### config.mk
export PLATFORM = asap7
export DESIGN_NAME = ghr_controller
export DESIGN_NICKNAME = d
export VERILOG_FILES = /design/src/rtl/ghr_controller.sv
export SDC_FILE = /design/constraint.sdc
export NUM_CORES = 1
export LEC_CHECK = 0
export BUFFER_PORTS_ARGS = -buffer_cell BUFx2_ASAP7_75t_R
export CAP_MARGIN = 10
export CORE_ASPECT_RATIO = 2
export CORE_MARGIN = 3
export CORE_UTILIZATION = 36
export CORNER = WC
export CTS_BUF_LIST = BUFx4_ASAP7_75t_R
export CTS_CLUSTER_DIAMETER = 30
export CTS_CLUSTER_SIZE = 12
export DETAILED_ROUTE_END_ITERATION = 10
export MAX_ROUTING_LAYER = M5
export SYNTH_ARGS = -nofsm -noshare
export SYNTH_HDL_FRONTEND = slang
export SYNTH_SLANG_ARGS = --single-unit
### constraint.sdc
# times in ps, capacitances in fF
create_clock -name clk -period 472 [get_ports clk]
set_input_delay 94.4 -clock clk [delete_from_list [all_inputs] [get_ports clk]]
set_output_delay 94.4 -clock clk [all_outputs]
set_load 1 [all_outputs]
### src/rtl/ghr_controller.sv
// Speculative global-history manager for a gshare predictor: speculative history at fetch,
// per-branch checkpoints in an in-order FIFO, committed history at resolve, 1-cycle repair.
module ghr_controller #(
    parameter  int G_WIDTH = 9,
    parameter  int DEPTH   = 4,
    localparam int PTR_W   = $clog2(DEPTH)
) (
    input  logic               clk,
    input  logic               rst_n,
    input  logic               predValid,
    input  logic               predTaken,
    input  logic [G_WIDTH:0]   PC,
    output logic [G_WIDTH:0]   index,
    output logic               predReady,
    output logic [PTR_W-1:0]   predTag,
    input  logic               resValid,
    input  logic               resTaken,
    input  logic               resMispredict,
    input  logic               flush,
    output logic [G_WIDTH:0]   specHistory,
    output logic [G_WIDTH:0]   commitHistory,
    output logic [PTR_W:0]     inFlight
);

    typedef enum logic {RUN, RECOVER} state_e;

    localparam logic [PTR_W:0] FULL = (PTR_W + 1)'(DEPTH);

    state_e             state_q, state_d;
    logic [G_WIDTH:0]   spec_q, spec_d;
    logic [G_WIDTH:0]   commit_q, commit_d;
    logic [PTR_W-1:0]   head_q, head_d;
    logic [PTR_W-1:0]   tail_q, tail_d;
    logic [PTR_W:0]     cnt_q, cnt_d;

    // The history MSB is shifted out on every restore, so checkpoints keep only the low bits.
    logic [G_WIDTH-1:0] ckpt_q [DEPTH];

    logic accept, resolve, mispredict, recover, push;

    assign predReady  = (state_q == RUN) && (cnt_q < FULL);
    assign accept     = predValid && predReady;
    assign resolve    = resValid && (cnt_q != '0);
    assign mispredict = resolve && resMispredict;
    assign recover    = flush || mispredict;
    assign push       = accept && !recover;

    assign index         = PC ^ spec_q;
    assign predTag       = tail_q;
    assign specHistory   = spec_q;
    assign commitHistory = commit_q;
    assign inFlight      = cnt_q;

    // NOTE: every always_comb output gets a default first so no path leaves it unassigned (no latch).
    always_comb begin
        state_d  = state_q;
        spec_d   = spec_q;
        commit_d = commit_q;
        head_d   = head_q;
        tail_d   = tail_q;
        cnt_d    = cnt_q;

        if (resolve) begin
            commit_d = {commit_q[G_WIDTH-1:0], resTaken};
            head_d   = head_q + 1'b1;
        end

        if (flush) begin
            spec_d  = commit_d;
            head_d  = tail_q;
            cnt_d   = '0;
            state_d = RECOVER;
        end else if (mispredict) begin
            spec_d  = {ckpt_q[head_q], resTaken};
            head_d  = tail_q;
            cnt_d   = '0;
            state_d = RECOVER;
        end else begin
            state_d = RUN;
            if (accept) begin
                spec_d = {spec_q[G_WIDTH-1:0], predTaken};
                tail_d = tail_q + 1'b1;
            end
            // A simultaneous push and pop leaves the occupancy unchanged.
            unique case ({accept, resolve})
                2'b10:   cnt_d = cnt_q + 1'b1;
                2'b01:   cnt_d = cnt_q - 1'b1;
                default: cnt_d = cnt_q;
            endcase
        end
    end

    // NOTE: sequential state uses non-blocking assignments so all registers update together.
    always_ff @(posedge clk or negedge rst_n) begin
        if (!rst_n) begin
            state_q  <= RUN;
            spec_q   <= '0;
            commit_q <= '0;
            head_q   <= '0;
            tail_q   <= '0;
            cnt_q    <= '0;
        end else begin
            state_q  <= state_d;
            spec_q   <= spec_d;
            commit_q <= commit_d;
            head_q   <= head_d;
            tail_q   <= tail_d;
            cnt_q    <= cnt_d;
        end
    end

    // NOTE: checkpoint storage has no reset; entries are only read after being written.
    always_ff @(posedge clk) begin
        if (push) begin
            ckpt_q[tail_q] <= spec_q[G_WIDTH-1:0];
        end
    end

endmodule

### asap7_excerpts/config.mk
# Excerpt of asap7/config.mk
# A value set with ?= is a default, which the design's own settings replace.
export DONT_USE_CELLS          = *x1p*_ASAP7* *xp*_ASAP7*
export DONT_USE_CELLS          += SDF* ICG*
export IO_PLACER_H             ?= M4
export IO_PLACER_V             ?= M5
export PLACE_DENSITY ?= 0.60
export MIN_ROUTING_LAYER       ?= M2
export MIN_CLK_ROUTING_LAYER   ?= M4
export MAX_ROUTING_LAYER       ?= M7
### asap7_excerpts/tech.lef
# Excerpt of asap7/lef/asap7_tech_1x_201209.lef
LAYER M2
  TYPE ROUTING ;
  DIRECTION HORIZONTAL ;
  WIDTH 0.018 ;
  PITCH 0.045 0.036 ;
END M2
LAYER M3
  TYPE ROUTING ;
  DIRECTION VERTICAL ;
  PITCH 0.036 ;
  WIDTH 0.018 ;
END M3
LAYER M4
  TYPE ROUTING ;
  DIRECTION HORIZONTAL ;
  PITCH 0.048 ;
  WIDTH 0.024 ;
END M4
LAYER M5
  TYPE ROUTING ;
  DIRECTION VERTICAL ;
  PITCH 0.048 ;
  WIDTH 0.024 ;
END M5
LAYER M6
  TYPE ROUTING ;
  DIRECTION HORIZONTAL ;
  PITCH 0.064 ;
  WIDTH 0.032 ;
END M6
LAYER M7
  TYPE ROUTING ;
  DIRECTION VERTICAL ;
  PITCH 0.064 ;
  WIDTH 0.032 ;
  TYPE ROUTING ;
  DIRECTION VERTICAL ;
END M7
# Excerpt of asap7/lef/asap7sc7p5t_28_R_1x_220121a.lef
SITE asap7sc7p5t
  CLASS CORE ;
  SIZE 0.054 BY 0.270 ;
END asap7sc7p5t
### asap7_excerpts/setRC.tcl
# Excerpt of asap7/setRC.tcl
# Resistance in kohm and capacitance in fF, per um of wire. Final timing uses extracted values instead.
set_layer_rc -layer M2 -resistance 4.62311E-02 -capacitance 1.84542E-01
set_layer_rc -layer M3 -resistance 3.63251E-02 -capacitance 1.53955E-01
set_layer_rc -layer M4 -resistance 2.03083E-02 -capacitance 1.89434E-01
set_layer_rc -layer M5 -resistance 1.93005E-02 -capacitance 1.71593E-01
set_layer_rc -layer M6 -resistance 1.18619E-02 -capacitance 1.76146E-01
set_layer_rc -layer M7 -resistance 1.25311E-02 -capacitance 1.47030E-01
set_wire_rc -signal -resistance 3.23151E-02 -capacitance 1.73323E-01
set_wire_rc -clock -resistance 5.13971E-02 -capacitance 1.44549E-01
### asap7_excerpts/cells.lib
/* Parts of the Liberty data used for synthesis and timing (excerpt, values as in the source).
   Cells: for some kinds of gate, the type with the most total area after synthesis of run 1. It
   also covers part of the worst setup path after synthesis of run 1. Some of that path's arcs have
   their delay table, in full. Of an arc's conditions, only those that set its delay on the path are
   kept. All files have the units and conditions of the first. Other cells, attributes and tables
   are omitted. */
/* asap7/lib/NLDM/asap7sc7p5t_INVBUF_RVT_SS_nldm_220122.lib.gz */
library (asap7sc7p5t_INVBUF_RVT_SS_nldm_211120) {
  delay_model : table_lookup;
  capacitive_load_unit (1,ff);
  leakage_power_unit : "1pW";
  time_unit : "1ps";
  voltage_unit : "1V";
  input_threshold_pct_fall : 50;
  input_threshold_pct_rise : 50;
  nom_temperature : 100;
  nom_voltage : 0.63;
  output_threshold_pct_fall : 50;
  output_threshold_pct_rise : 50;
  slew_lower_threshold_pct_fall : 10;
  slew_lower_threshold_pct_rise : 10;
  slew_upper_threshold_pct_fall : 90;
  slew_upper_threshold_pct_rise : 90;
  operating_conditions (PVT_0P63V_100C) {
    process : 1;
    temperature : 100;
    voltage : 0.63;
  }
  lu_table_template (delay_template_7x7_x1) {
    variable_1 : input_net_transition;
    variable_2 : total_output_net_capacitance;
  }
  cell (BUFx12f_ASAP7_75t_R) {
    area : 0.26244;
    pin (Y) {
      direction : output;
      function : "A";
      timing () {
        related_pin : "A";
        timing_sense : positive_unate;
        timing_type : combinational;
        cell_fall (delay_template_7x7_x1) {
          index_1 ("5, 10, 20, 40, 80, 160, 320");
          index_2 ("5.76, 11.52, 23.04, 46.08, 92.16, 184.32, 368.64");
          values ( \
            "23.6918, 27.183, 32.9669, 43.2012, 62.624, 100.929, 177.244", \
            "25.4986, 28.969, 34.8363, 45.0602, 64.4995, 102.77, 179.099", \
            "29.0593, 32.5401, 38.3437, 48.5893, 68.0338, 106.332, 182.655", \
            "35.9052, 39.4659, 45.3064, 55.5714, 74.96, 113.255, 189.539", \
            "45.8674, 49.6192, 55.7432, 66.1975, 85.6424, 123.823, 200.111", \
            "59.0847, 63.2252, 69.7302, 80.5908, 100.303, 138.447, 214.637", \
            "76.0352, 80.6907, 87.8992, 99.342, 119.361, 157.613, 233.772" \
          );
        }
      }
    }
    pin (A) {
      direction : input;
      capacitance : 2.17579;
    }
  }
}
/* asap7/lib/NLDM/asap7sc7p5t_OA_RVT_SS_nldm_211120.lib.gz */
library (asap7sc7p5t_OA_RVT_SS_nldm_211120) {
  lu_table_template (delay_template_7x7_x1) {
    variable_1 : input_net_transition;
    variable_2 : total_output_net_capacitance;
  }
  cell (OA21x2_ASAP7_75t_R) {
    area : 0.10206;
    leakage_power () {
      value : 2495.68;
    }
    pin (Y) {
      direction : output;
      function : "(A1 * B) + (A2 * B)";
      timing () {
        related_pin : "B";
        timing_sense : positive_unate;
        timing_type : combinational;
        when : "(A1 * !A2)";
        cell_rise (delay_template_7x7_x1) {
          index_1 ("5, 10, 20, 40, 80, 160, 320");
          index_2 ("1.44, 2.88, 5.76, 11.52, 23.04, 46.08, 92.16");
          values ( \
            "31.3748, 37.1879, 47.3201, 66.2706, 103.404, 177.302, 324.842", \
            "32.7354, 38.5181, 48.6489, 67.6206, 104.745, 178.646, 326.18", \
            "35.238, 41.0318, 51.1656, 70.1338, 107.277, 181.18, 328.713", \
            "40.1875, 45.9779, 56.11, 75.0625, 112.223, 186.125, 333.661", \
            "48.4416, 54.4008, 64.7197, 83.7389, 120.904, 194.813, 342.381", \
            "60.4605, 66.692, 77.1917, 96.3661, 133.995, 207.638, 355.171", \
            "77.876, 84.6309, 95.6108, 115.022, 152.373, 226.569, 374.313" \
          );
        }
      }
    }
    pin (A1) {
      direction : input;
      capacitance : 0.513005;
    }
    pin (A2) {
      direction : input;
      capacitance : 0.542924;
    }
    pin (B) {
      direction : input;
      capacitance : 0.531608;
    }
  }
}
/* asap7/lib/NLDM/asap7sc7p5t_SEQ_RVT_SS_nldm_220123.lib */
library (asap7sc7p5t_SEQ_RVT_SS_nldm_220123) {
  lu_table_template (delay_template_7x7) {
    variable_1 : input_net_transition;
    variable_2 : total_output_net_capacitance;
  }
  cell (DFFASRHQNx1_ASAP7_75t_R) {
    area : 0.37908;
    leakage_power () {
      value : 4004.39;
    }
    pin (QN) {
      direction : output;
      function : "IQN";
      timing () {
        related_pin : "CLK";
        timing_sense : non_unate;
        timing_type : rising_edge;
        cell_fall (delay_template_7x7) {
          index_1 ("5, 10, 20, 40, 80, 160, 320");
          index_2 ("0.72, 1.44, 2.88, 5.76, 11.52, 23.04, 46.08");
          values ( \
            "80.3453, 89.6984, 103.894, 124.444, 157.11, 215.258, 327.35", \
            "82.1774, 91.5516, 105.75, 126.286, 158.988, 217.08, 329.112", \
            "85.879, 95.2297, 109.433, 129.978, 162.66, 220.817, 332.963", \
            "92.7843, 102.134, 116.347, 136.878, 169.595, 227.733, 339.94", \
            "103.8, 113.186, 127.4, 147.952, 180.674, 238.76, 350.848", \
            "119.48, 128.851, 143.06, 163.615, 196.357, 254.443, 366.515", \
            "141.763, 151.05, 165.217, 185.76, 218.484, 276.574, 388.898" \
          );
        }
      }
    }
    pin (CLK) {
      direction : input;
      capacitance : 0.433982;
    }
    pin (D) {
      direction : input;
      capacitance : 0.527811;
    }
    pin (RESETN) {
      direction : input;
      capacitance : 0.704025;
    }
    pin (SETN) {
      direction : input;
      capacitance : 1.02641;
    }
    ff (IQN,IQNN) {
      clear : "!SETN";
      clocked_on : "CLK";
      next_state : "!D";
      preset : "!RESETN";
    }
  }
}
/* asap7/lib/NLDM/asap7sc7p5t_SIMPLE_RVT_SS_nldm_211120.lib.gz */
library (asap7sc7p5t_SIMPLE_RVT_SS_nldm_211120) {
  cell (NAND2x1_ASAP7_75t_R) {
    area : 0.08748;
    leakage_power () {
      value : 1019.9;
    }
    pin (Y) {
      direction : output;
      function : "(!A) + (!B)";
    }
    pin (A) {
      direction : input;
      capacitance : 0.924899;
    }
    pin (B) {
      direction : input;
      capacitance : 0.924444;
    }
  }
}
# Word level (Yosys, flattened, before mapping)
# Memory sizes are Yosys's and may differ from the RTL's.
# Cells that the tools add are included.
# op_classes
addsub	4
magnitude_cmp	1
eq_ne	2
muxes	14
bitwise_logic	4
reduce_logical	12
# ops
cell	n
$mux 10	4
$xor 10x10->10	1
$reduce_bool 3->1	3
$mux 2	3
$mux 3	2
$pmux 3 s2	1
$logic_and 1x1->1	5
$add 2x1->2 const B	2
$mux 1	4
$reduce_bool 4->1	1
$add 3x1->3 const B	1
$lt 3x3->1 const B	1
$not 1->1	3
$reduce_and 3->1	1
$sub 3x1->3 const B	1
$eq 2x1->1 const B	1
$eq 2x2->1 const B	1
$logic_not 1->1	1
$logic_or 1x1->1	1
# totals
regBits	28
ramBits	36
in_bits	18
wordCells	44
mem_count	1
# mem_list
name	depth	word_bits	rd	rd_clocked_by_memory_dff	write_ports	line	text
ckpt_q	4	9	1	0	1	37	logic [G_WIDTH-1:0] ckpt_q [DEPTH];

# Depth between registers and ports, before layout
# Gate-level depths: netlist of run 1.
# depth
ltp_word	8
ltp_mapped	9

# Worst setup path after synthesis of run 1
# No wires, ideal clock.
# synth_timing
kind	register -> register
from	register cnt_q[2], in the netlist inFlight[2]
to	memory ckpt_q[1][8]
arrival_ps	387.8
required_ps	443.8
path_slack_ps	56.0
stages_incl_launch_ff	10
path_buffers	4
path_cell_list	DFFASRHQNx1 BUFx6f AND3x2 BUFx6f OA211x2 AND3x1 BUFx6f BUFx12f NAND2x2 OA21x2
# synth_between
elab_chain_len	8
elab_cells_between_ends	11
cone_classes	order compare (1); mux (2); reduce/logical (8)
# synth_lines
item	line	text
from (decl)	34	logic [PTR_W:0] cnt_q, cnt_d;
from (signal assigned)	108	cnt_q <= cnt_d;
branches (longest 5 deep; another with $lt 3x3->1)	n/a	
$logic_and 1x1->1 (*)	46	assign push = accept && !recover;
$mux 1 (*)	114	if (push) begin
$mux 1 (not written as such) (*)	115	ckpt_q[tail_q] <= spec_q[G_WIDTH-1:0];
to (decl)	37	
# Every way passes the cells marked *.

# Worst setup path after layout of run 1
# layout_timing
from	register spec_q[7], in the netlist specHistory[7]
to	output index[7]
# layout_between
elab_chain_len	1
# layout_lines
item	line	text
from (decl)	30	logic [G_WIDTH:0] spec_q, spec_d;
from (signal assigned)	104	spec_q <= spec_d;
$xor 10x10->10	48	assign index = PC ^ spec_q;
to (decl)	13	output logic [G_WIDTH:0] index,
# No other way between the ends.

# The excerpt's cells in the synthesized netlist of run 1
# synth_cell_usage
lib_cell	n	area_um2
DFFASRHQNx1	28	10.614
OA21x2	40	4.082
NAND2x1	39	3.412
BUFx12f	2	0.525
other types (25)	258	31.289
all cells	367	49.922

# Worst setup path after synthesis of run 1, arc by arc
# No wires, ideal clock.
# synth_launch
kind	register -> register
launch_clk_at_ps	0.0
# synth_arcs
lib_cell	pins	edges	input_slew_ps	fanout	output_load_fF	arc_delay_ps
DFFASRHQNx1	CLK->QN	rise->fall	0.0	1	1.12	83.7
BUFx6f	A->Y	fall->fall	40.5	8	5.42	38.8
AND3x2	B->Y	fall->fall	17.1	1	1.12	28.5
BUFx6f	A->Y	fall->fall	13.3	9	5.16	29.1
OA211x2	B->Y	fall->fall	16.0	6	3.30	64.0
AND3x1	C->Y	fall->fall	33.9	1	1.12	34.4
BUFx6f	A->Y	fall->fall	17.8	9	9.57	35.1
BUFx12f	A->Y	fall->fall	23.3	10	6.79	30.8
NAND2x2	B->Y	fall->rise	13.8	1	0.53	12.5
OA21x2	B->Y	rise->rise	17.3	1	0.52	30.9
# synth_path_end
arrival_ps	387.8
required_ps	443.8
path_slack_ps	56.0

==> results of run 1 <==
==> cell usage in the layout, fill, tap and decap left out <==
| cell | count |
|---|---|
| BUFx2 | 62 |
| NAND2x2 | 3 |
| AO22x1 | 6 |
| INVx2 | 6 |
| DFFHQNx1 | 36 |
| INVx1 | 45 |
| NAND3x1 | 2 |
| OR4x1 | 2 |
| AND3x1 | 6 |
| AO32x1 | 3 |
| AND2x2 | 25 |
| OR3x1 | 17 |
| OAI21x1 | 1 |
| XNOR2x2 | 14 |
| AND3x2 | 1 |
| OAI22x1 | 1 |
| INVx4 | 1 |
| INVx3 | 3 |
| BUFx4 | 9 |
| DFFASRHQNx1 | 28 |
| AOI21x1 | 25 |
| AO21x1 | 15 |
| NAND2x1 | 39 |
| AO221x1 | 4 |
| OA211x2 | 19 |
| BUFx3 | 3 |
| OA21x2 | 40 |
| OR2x2 | 2 |
| TIEHIx1 | 28 |
==> metal layers <==
metal / vias up / global-route usage / share of wire
M6: 0 / - / 0
M3: 104 / 0.0936 / 0.54
M1: 1330 / - / -
M7: - / - / 0
M4: 37 / 0.0175 / 0.058
M2: 1866 / 0.0752 / 0.36
M5: 0 / 0.0164 / 0.047
==> state kept, by name, summed over array words and instances (netlist names) <==
register / cells
predTag: 2
specHistory: 10
inFlight: 3
state_q: 1
ckpt_q: 36
head_q: 2
commitHistory: 10
==> cell families after synthesis <==
kind of cell / synth area share
AOI/OAI and AO/OA: 0.251
and+or+nand+nor: 0.177
buffers and inverters: 0.103
DFF: 0.423
xor gates and xnor gates: 0.0450
other: 0.000876
==> path summary, 6_finish.rpt <==
path / endpoint / cells after the start / slack, ps / startpoint
max: index[7] / 2 / 31 / specHistory[7]$_DFFE_PN0P_
min: specHistory[0]$_DFFE_PN0P_ / 1 / 28 / rst_n
max reg2reg: ckpt_q[3][4]$_DFFE_PP_ / 7 / 45 / inFlight[0]$_DFFE_PN0P_
min reg2reg: ckpt_q[0][8]$_DFFE_PP_ / 1 / 79 / ckpt_q[0][8]$_DFFE_PP_
max in group asynchronous: commitHistory[5]$_DFF_PN0_ / 1 / 393 / rst_n
min in group clk: commitHistory[0]$_DFF_PN0_ / 2 / 34 / resTaken
==> cell type report <==
class                      count  area [µm²]
timing repair buffer          65        4.78
sequential                    64        21.1
clock inverter                 7       0.481
fill                         739        76.1
inverter                      48        2.14
clock buffer                   9       0.919
tap                          120        3.50
multi-input combinational    225        23.6
tie                           28        1.22
==> through the flow <==
| stage | util | cells | setup slack [ps] | hold slack (ps) |
|---|---|---|---|---|
| final | 0.432 | 566 | 31.3 | 28.3 |
| after global routing | 0.432 | 566 | 15.3 | 27.6 |
| after CTS | 0.432 | 566 | 26.6 | 29.2 |
| after detailed placement | 0.421 | 550 | 52.8 | 79.5 |
| after global placement | 0.421 | 550 | 57.8 | 78.7 |
| after floorplan | - | 394 | 56.0 | 66.2 |
==> critical path, cell delays in order (launching register included) <==
cell         delay, ps
DFFASRHQNx1        145
XNOR2x2             77
BUFx2               32
==> power breakdown <==
| part | internal (mW) | leakage, nW | switching (mW) | total [mW] |
|---|---|---|---|---|
| logic | 0.153 | 361 | 0.127 | 0.281 |
| clock network | 0.0310 | 21.6 | 0.0470 | 0.0781 |
| registers | 0.224 | 190 | 0.0478 | 0.272 |
==> flow_summary.json, run 1 <==
{
  "status": "finished clean",
  "tightest_slew_ps": 189,
  "core_region_area_um2": 134,
  "avgRoutedWirePerCell_um": 1.97,
  "vdd_drop_max_uv": 2170,
  "clkTransAtPathRegs_ps": 36,
  "place_congestion": 0.620,
  "synth_top_area_frac": 0.213,
  "ys_warn_count": 1,
  "criticalPathCategory": "reg2out",
  "max_freq_mhz": 2270,
  "grt-ovfl-total": 0,
  "dp_hpwl_um": 895,
  "rows": 60,
  "area_growth_pct": 15.7,
  "port_buffers": 53,
  "drc": 0,
  "finalSetupViolCount": 0,
  "synthDistinctLibCells": 29,
  "cts_buffers": 9,
  "total_leakage_power_nw": 573,
  "ctsResizeCount": 0,
  "drive_gt1_frac": 0.422,
  "synth_top_cell_by_area": "DFFASRHQNx1",
  "grtUsageTotal": 0.0547,
  "postSynthAreaPerCell_um2": 0.136,
  "syn_area_um2": 49.9,
  "vias": 3337,
  "clockBufferDepth": 2,
  "drt-m2-wl_um": 396,
  "drv_slew": 0,
  "avgViaCountPerCell": 5.90,
  "synth_async_sr_flop_share": 0.438,
  "yosysSeqAreaShare": 0.423,
  "synth_most_common_cell": "INVx1",
  "ant_nets": 0,
  "slew_headroom": 0.408,
  "grt_start_max_net_pins": 40,
  "layout_worst_path_cycle_share": 0.934,
  "synthTopCellsByArea": "DFFASRHQNx1 (21%), DFFHQNx1 (21%), OA21x2 (8.2%)",
  "cts_tree": "done",
  "worstPathArrival_ps": 346,
  "synthFlopType": "DFFHQNx1",
  "die_height_um": 22.7,
  "tns_ps": 0,
  "routed-wl-m3_um": 600,
  "synth-seq-cells": 64,
  "diodes": 0,
  "m4_length_um": 65,
  "grt_pass1_vias": 3268,
  "min_path_type": "in2async",
  "nets": 459,
  "worstPathRequired_ps": 378,
  "ctsHoldBuffers": 0,
  "cts-root-buf": "BUFx4",
  "finalPower_mw": 0.631,
  "grt_pass1_wl_um": 1730,
  "firstDrtPassIters": 3,
  "ios": 54,
  "synth_commonest_cells": "INVx1 (45), OA21x2 (40), NAND2x1 (39)",
  "post_dp_cell_area_um2": 56.4,
  "hold_violations": 0,
  "cp_max_fo": 7,
  "drtIter0Drc": 49,
  "clkSinkCount": 64,
  "wl_um": 1110,
  "cap_viol_max_count": 0,
  "start_kind": "flip-flop",
  "cts_htree_levels": 3,
  "power.density_nw_per_um2": 10900,
  "fin_area_um2": 57.8,
  "crit_path_end_kind": "output port",
  "post-cts-setup-buffer-count": 0,
  "rsz0062_at_grt": "false",
  "dieArea_um2": 325,
  "syn_inst": 367,
  "fp.dieW_um": 14.3,
  "clk_latency_ps": 92,
  "fin_skew_ps": 7.17,
  "fin_crit_ps": 441,
  "initial_core_util": 0.373
}
(Power assumes the default switching activity.)
==> run 2: changes to the inputs <==
- BUFFER_PORTS_ARGS: -buffer_cell BUFx2_ASAP7_75t_R -> -buffer_cell BUFx4_ASAP7_75t_R
==> run 2 against run 1 <==
  * Non-clock buffer count decreased by 3
  * Sequential cell count unchanged
  * Via count increased by 0.96%
  * Critical path depth is the same
  * Critical path type unchanged
  * Critical endpoint is now index[8]
==> flow_summary.json, run 2 (same netlist as run 1, synthesis figures left out) <==
{
  "status": "finished clean",
  "grt_start_max_net_pins": 40,
  "drive_gt1_frac": 0.418,
  "cp_slowest_cell": "DFFASRHQNx1",
  "critical-path-max-stage-delay_ps": 143,
  "rows": 60,
  "power.density_nw_per_um2": 11000,
  "vdd_drop_max_uv": 2330,
  "dp_hpwl_um": 898,
  "dp_cells": 547,
  "holdWs_ps": 11.4,
  "vias": 3369,
  "grt-ovfl-total": 0,
  "clkSinkCount": 64,
  "hold_violations": 0,
  "total_leakage_power_nw": 610,
  "fin_crit_ps": 445,
  "cp_cell_sequence": "XNOR2x2, BUFx4",
  "layout_worst_path_cycle_share": 0.943,
  "fp.dieW_um": 14.3,
  "place_ws_ps": 40.9,
  "diodes": 0,
  "port_buffers": 53,
  "wl_um": 1110,
  "dieArea_um2": 325,
  "grtUsageTotal": 0.0541,
  "criticalPathCategory": "reg2out",
  "cts_buffers": 9,
  "finalPower_mw": 0.651,
  "post-cts-setup-buffer-count": 0,
  "worstPathRequired_ps": 378,
  "drv_slew": 0,
  "worstPathArrival_ps": 351,
  "regMostFlops": "ckpt_q",
  "m4_length_um": 60,
  "fin_skew_ps": 6.39,
  "avgRoutedWirePerCell_um": 1.97,
  "ant_nets": 0,
  "grt_pass1_vias": 3240,
  "routed-wl-m3_um": 591,
  "drt-m2-wl_um": 401,
  "cp_max_fo": 7,
  "layout_commonest_cell": "BUFx4",
  "start_kind": "flip-flop",
  "avgViaCountPerCell": 5.98,
  "max_freq_mhz": 2250,
  "drc": 0,
  "tightest_slew_ps": 167,
  "core_region_area_um2": 134,
  "ios": 54,
  "finalWorstSetupSlack_ps": 27.0,
  "grt_pass1_wl_um": 1700,
  "tns_ps": 0,
  "place_congestion": 0.610,
  "clkTransAtPathRegs_ps": 35,
  "firstDrtPassIters": 4,
  "die_height_um": 22.7,
  "initial_core_util": 0.373,
  "cts_htree_levels": 3,
  "rsz0062_at_grt": "false",
  "slew_headroom": 0.478,
  "clk_latency_ps": 91,
  "drtIter0Drc": 79,
  "cts-root-buf": "BUFx4",
  "nets": 456,
  "fin_area_um2": 59.2,
  "ctsHoldBuffers": 0,
  "final_cells": 563,
  "cap_viol_max_count": 0,
  "crit_path_end_kind": "output port",
  "ctsResizeCount": 0,
  "min_path_type": "in2async",
  "utilization": 0.442,
  "finalSetupViolCount": 0,
  "largest_register_ffs": 36,
  "area_growth_pct": 18.5,
  "clockBufferDepth": 2,
  "mostFrequentLayoutCells": "BUFx4 (62), INVx1 (45), OA21x2 (40), NAND2x1 (39), DFFHQNx1 (36)",
  "cts_tree": "done",
  "post_dp_cell_area_um2": 57.7
}
[run 2: changes by cell type in the layout (fill, tap and decap cells not counted)]
cell | before | now
BUFx2 | 62 | 6
BUFx3 | 3 | 2
BUFx4 | 9 | 62
BUFx5 | 0 | 1
INVx2 | 6 | 5
INVx4 | 1 | 2
[run 2: layout make-up]
type	count	area, µm²
clock buffers	9	0.919
inverters	48	2.14
repair buffers	62	6.14
fillers	726	74.7
well taps	120	3.50
tie cells	28	1.22
multi-input cells	225	23.6
clock inverters	7	0.510
flip-flops and latches	64	21.1
[run 2: worst max-delay path: cells and delay by family (launching register included)]
| family | cells | cell delay [ps] |
|---|---|---|
| buf+inv | 1 | 41 |
| flops | 1 | 143 |
| xor+xnor | 1 | 76 |
[run 2: routing by layer]
metal	track usage	part of all wire	vias to the layer above
M3	0.0916	0.53	131
M6	-	0	0
M5	0.0193	0.051	0
M1	-	-	1324
M2	0.0770	0.36	1867
M4	0.0129	0.054	47
M7	-	0	-
[run 2: power breakdown]
group          leakage (nW)  switching, mW  total [mW]  internal, mW
Sequential              190         0.0485       0.273         0.224
Clock                  22.3         0.0474      0.0788        0.0314
Combinational           398          0.126       0.299         0.172
Total                   610          0.222       0.651         0.428
[run 2: final timing paths]
| check | startpoint | to | slack, ps | depth (start not counted) |
|---|---|---|---|---|
| worst max-delay path | specHistory[8]$_DFFE_PN0P_ | index[8] | 27 | 2 |
| worst min-delay path | rst_n | predTag[0]$_DFFE_PN0P_ | 11 | 1 |
| worst max register to register | inFlight[0]$_DFFE_PN0P_ | specHistory[4]$_DFFE_PN0P_ | 31 | 6 |
| worst min register to register | ckpt_q[2][0]$_DFFE_PP_ | ckpt_q[2][0]$_DFFE_PP_ | 79 | 1 |
| max in group asynchronous | rst_n | commitHistory[5]$_DFF_PN0_ | 418 | 1 |
| min in group clk | resTaken | commitHistory[0]$_DFF_PN0_ | 48 | 2 |
==> run 3: changes to the inputs <==
- REMOVE_ABC_BUFFERS: unset -> 1
==> run 3 against run 2 <==
  * Sequential share of layout area barely moved
  * Worst setup slack worse by 3.6 ps
  * Power rose by 1.4%
  * Non-clock buffer count did not move
  * Hold slack better by 5.5 ps
  * Sequential power hardly changed
  * Register-to-register slack got worse by 7 ps
  * First-iteration DRC count rose by 73%
  * Critical path type is now reg2reg
  * Cell area hardly changed
  * Via count is 1.4% higher
==> flow_summary.json, run 3 (same netlist as run 1, synthesis figures left out) <==
{
  "status": "finished clean",
  "avgViaCountPerCell": 6.07,
  "drc": 0,
  "initial_core_util": 0.373,
  "ant_nets": 0,
  "ctsHoldBuffers": 0,
  "layout_commonest_cell": "BUFx4",
  "fin_skew_ps": 6.20,
  "ios": 54,
  "diodes": 0,
  "worstPathRequired_ps": 534,
  "clk_latency_ps": 90,
  "power.density_nw_per_um2": 11100,
  "min_path_type": "in2async",
  "regMostFlops": "ckpt_q",
  "m4_length_um": 110,
  "grtUsageTotal": 0.0577,
  "drv_slew": 0,
  "rows": 60,
  "area_growth_pct": 18.6,
  "slew_headroom": 0.417,
  "firstDrtPassIters": 4,
  "vdd_drop_max_uv": 2690,
  "grt_pass1_vias": 3234,
  "fp.dieW_um": 14.3,
  "dp_hpwl_um": 901,
  "die_height_um": 22.7,
  "dieArea_um2": 325,
  "port_buffers": 53,
  "cts-root-buf": "BUFx4",
  "cap_viol_max_count": 0,
  "tightest_slew_ps": 187,
  "worstPathArrival_ps": 510,
  "post-cts-setup-buffer-count": 0,
  "finalPower_mw": 0.660,
  "crit_path_end_kind": "flip-flop",
  "utilization": 0.442,
  "clkTransAtPathRegs_ps": 33,
  "tns_ps": 0,
  "routed-wl-m3_um": 621,
  "layout_worst_path_cycle_share": 0.950,
  "grt_pass1_wl_um": 1820,
  "grt_start_max_net_pins": 30,
  "drive_gt1_frac": 0.418,
  "hold_violations": 0,
  "drtIter0Drc": 137,
  "largest_register_ffs": 36,
  "fin_crit_ps": 449,
  "cts_tree": "done",
  "cts_buffers": 9,
  "final_cells": 563,
  "mostFrequentLayoutCells": "BUFx4 (65), INVx1 (45), OA21x2 (40), NAND2x1 (39), DFFHQNx1 (36)",
  "cp_max_fo": 14,
  "ctsResizeCount": 0,
  "dp_cells": 547,
  "wl_um": 1180,
  "rsz0062_at_grt": "false",
  "vias": 3415,
  "start_kind": "flip-flop",
  "cts_htree_levels": 3,
  "avgRoutedWirePerCell_um": 2.09,
  "grt-ovfl-total": 0,
  "clockBufferDepth": 2,
  "clkSinkCount": 64,
  "total_leakage_power_nw": 610,
  "criticalPathCategory": "reg2reg",
  "core_region_area_um2": 134,
  "nets": 456,
  "place_congestion": 0.548,
  "drt-m2-wl_um": 403,
  "max_freq_mhz": 2230,
  "finalSetupViolCount": 0
}
[run 3: cell types whose count changed in the layout (fill, tap and decap cells not counted)]
cell   previous run  this run
INVx2             5         4
BUFx5             1         0
BUFx4            62        65
INVx4             2         0
BUFx3             2         3
[run 3: final cells by class]
cell class | count | area [µm²]
Fill cell | 705 | 74.6
Multi-Input combinational cell | 225 | 23.6
Sequential cell | 64 | 21.1
Timing Repair Buffer | 62 | 6.11
Tap cell | 120 | 3.50
Inverter | 48 | 2.14
Clock buffer | 12 | 1.22
Tie cell | 28 | 1.22
Clock inverter | 4 | 0.277
[run 3: critical path, cell delays in order (launching register included)]
cell,delay (ps)
DFFASRHQNx1,130
NAND3x1,47
NAND2x1,96
OA21x2,66
AO221x1,44
OA21x2,33
[run 3: per-layer routing]
metal  vias to the layer above  share of wire  global-route usage
M1                        1324              -                   -
M2                        1912           0.34              0.0814
M3                         143           0.53              0.0962
M4                          36          0.093              0.0219
M5                           0          0.036              0.0150
M6                           0              0                   -
M7                           -              0                   -
[run 3: path summary, 6_finish.rpt]
check                           slack, ps  depth (start not counted)                    start                    endpoint
min in group clk                       50                          2                 resTaken  commitHistory[0]$_DFF_PN0_
worst max register to register         23                          5  inFlight[2]$_DFFE_PN0P_  specHistory[1]$_DFFE_PN0P_
worst max-delay path                   23                          5  inFlight[2]$_DFFE_PN0P_  specHistory[1]$_DFFE_PN0P_
worst min register to register         80                          1   ckpt_q[2][0]$_DFFE_PP_      ckpt_q[2][0]$_DFFE_PP_
worst min-delay path                   17                          1                    rst_n      predTag[1]$_DFFE_PN0P_
max in group asynchronous             413                          1                    rst_n  specHistory[5]$_DFFE_PN0P_
[run 3: power by group]
part / total, mW / internal, mW / switching, mW
logic: 0.305 / 0.173 / 0.132
clock network: 0.0832 / 0.0380 / 0.0452
registers: 0.271 / 0.224 / 0.0466
total: 0.660 / 0.435 / 0.224
[run 3: per-stage QoR]
stage               hold slack, ps  setup WS [ps]  cell area [µm²]
detailed placement            80.4           31.6             57.7
finish                        16.9           23.5             59.2
global route                  14.9           9.74             59.2
floorplan                     66.2          -17.8             48.1
global placement              78.6           32.4             57.7
CTS                           17.2           24.2             59.2
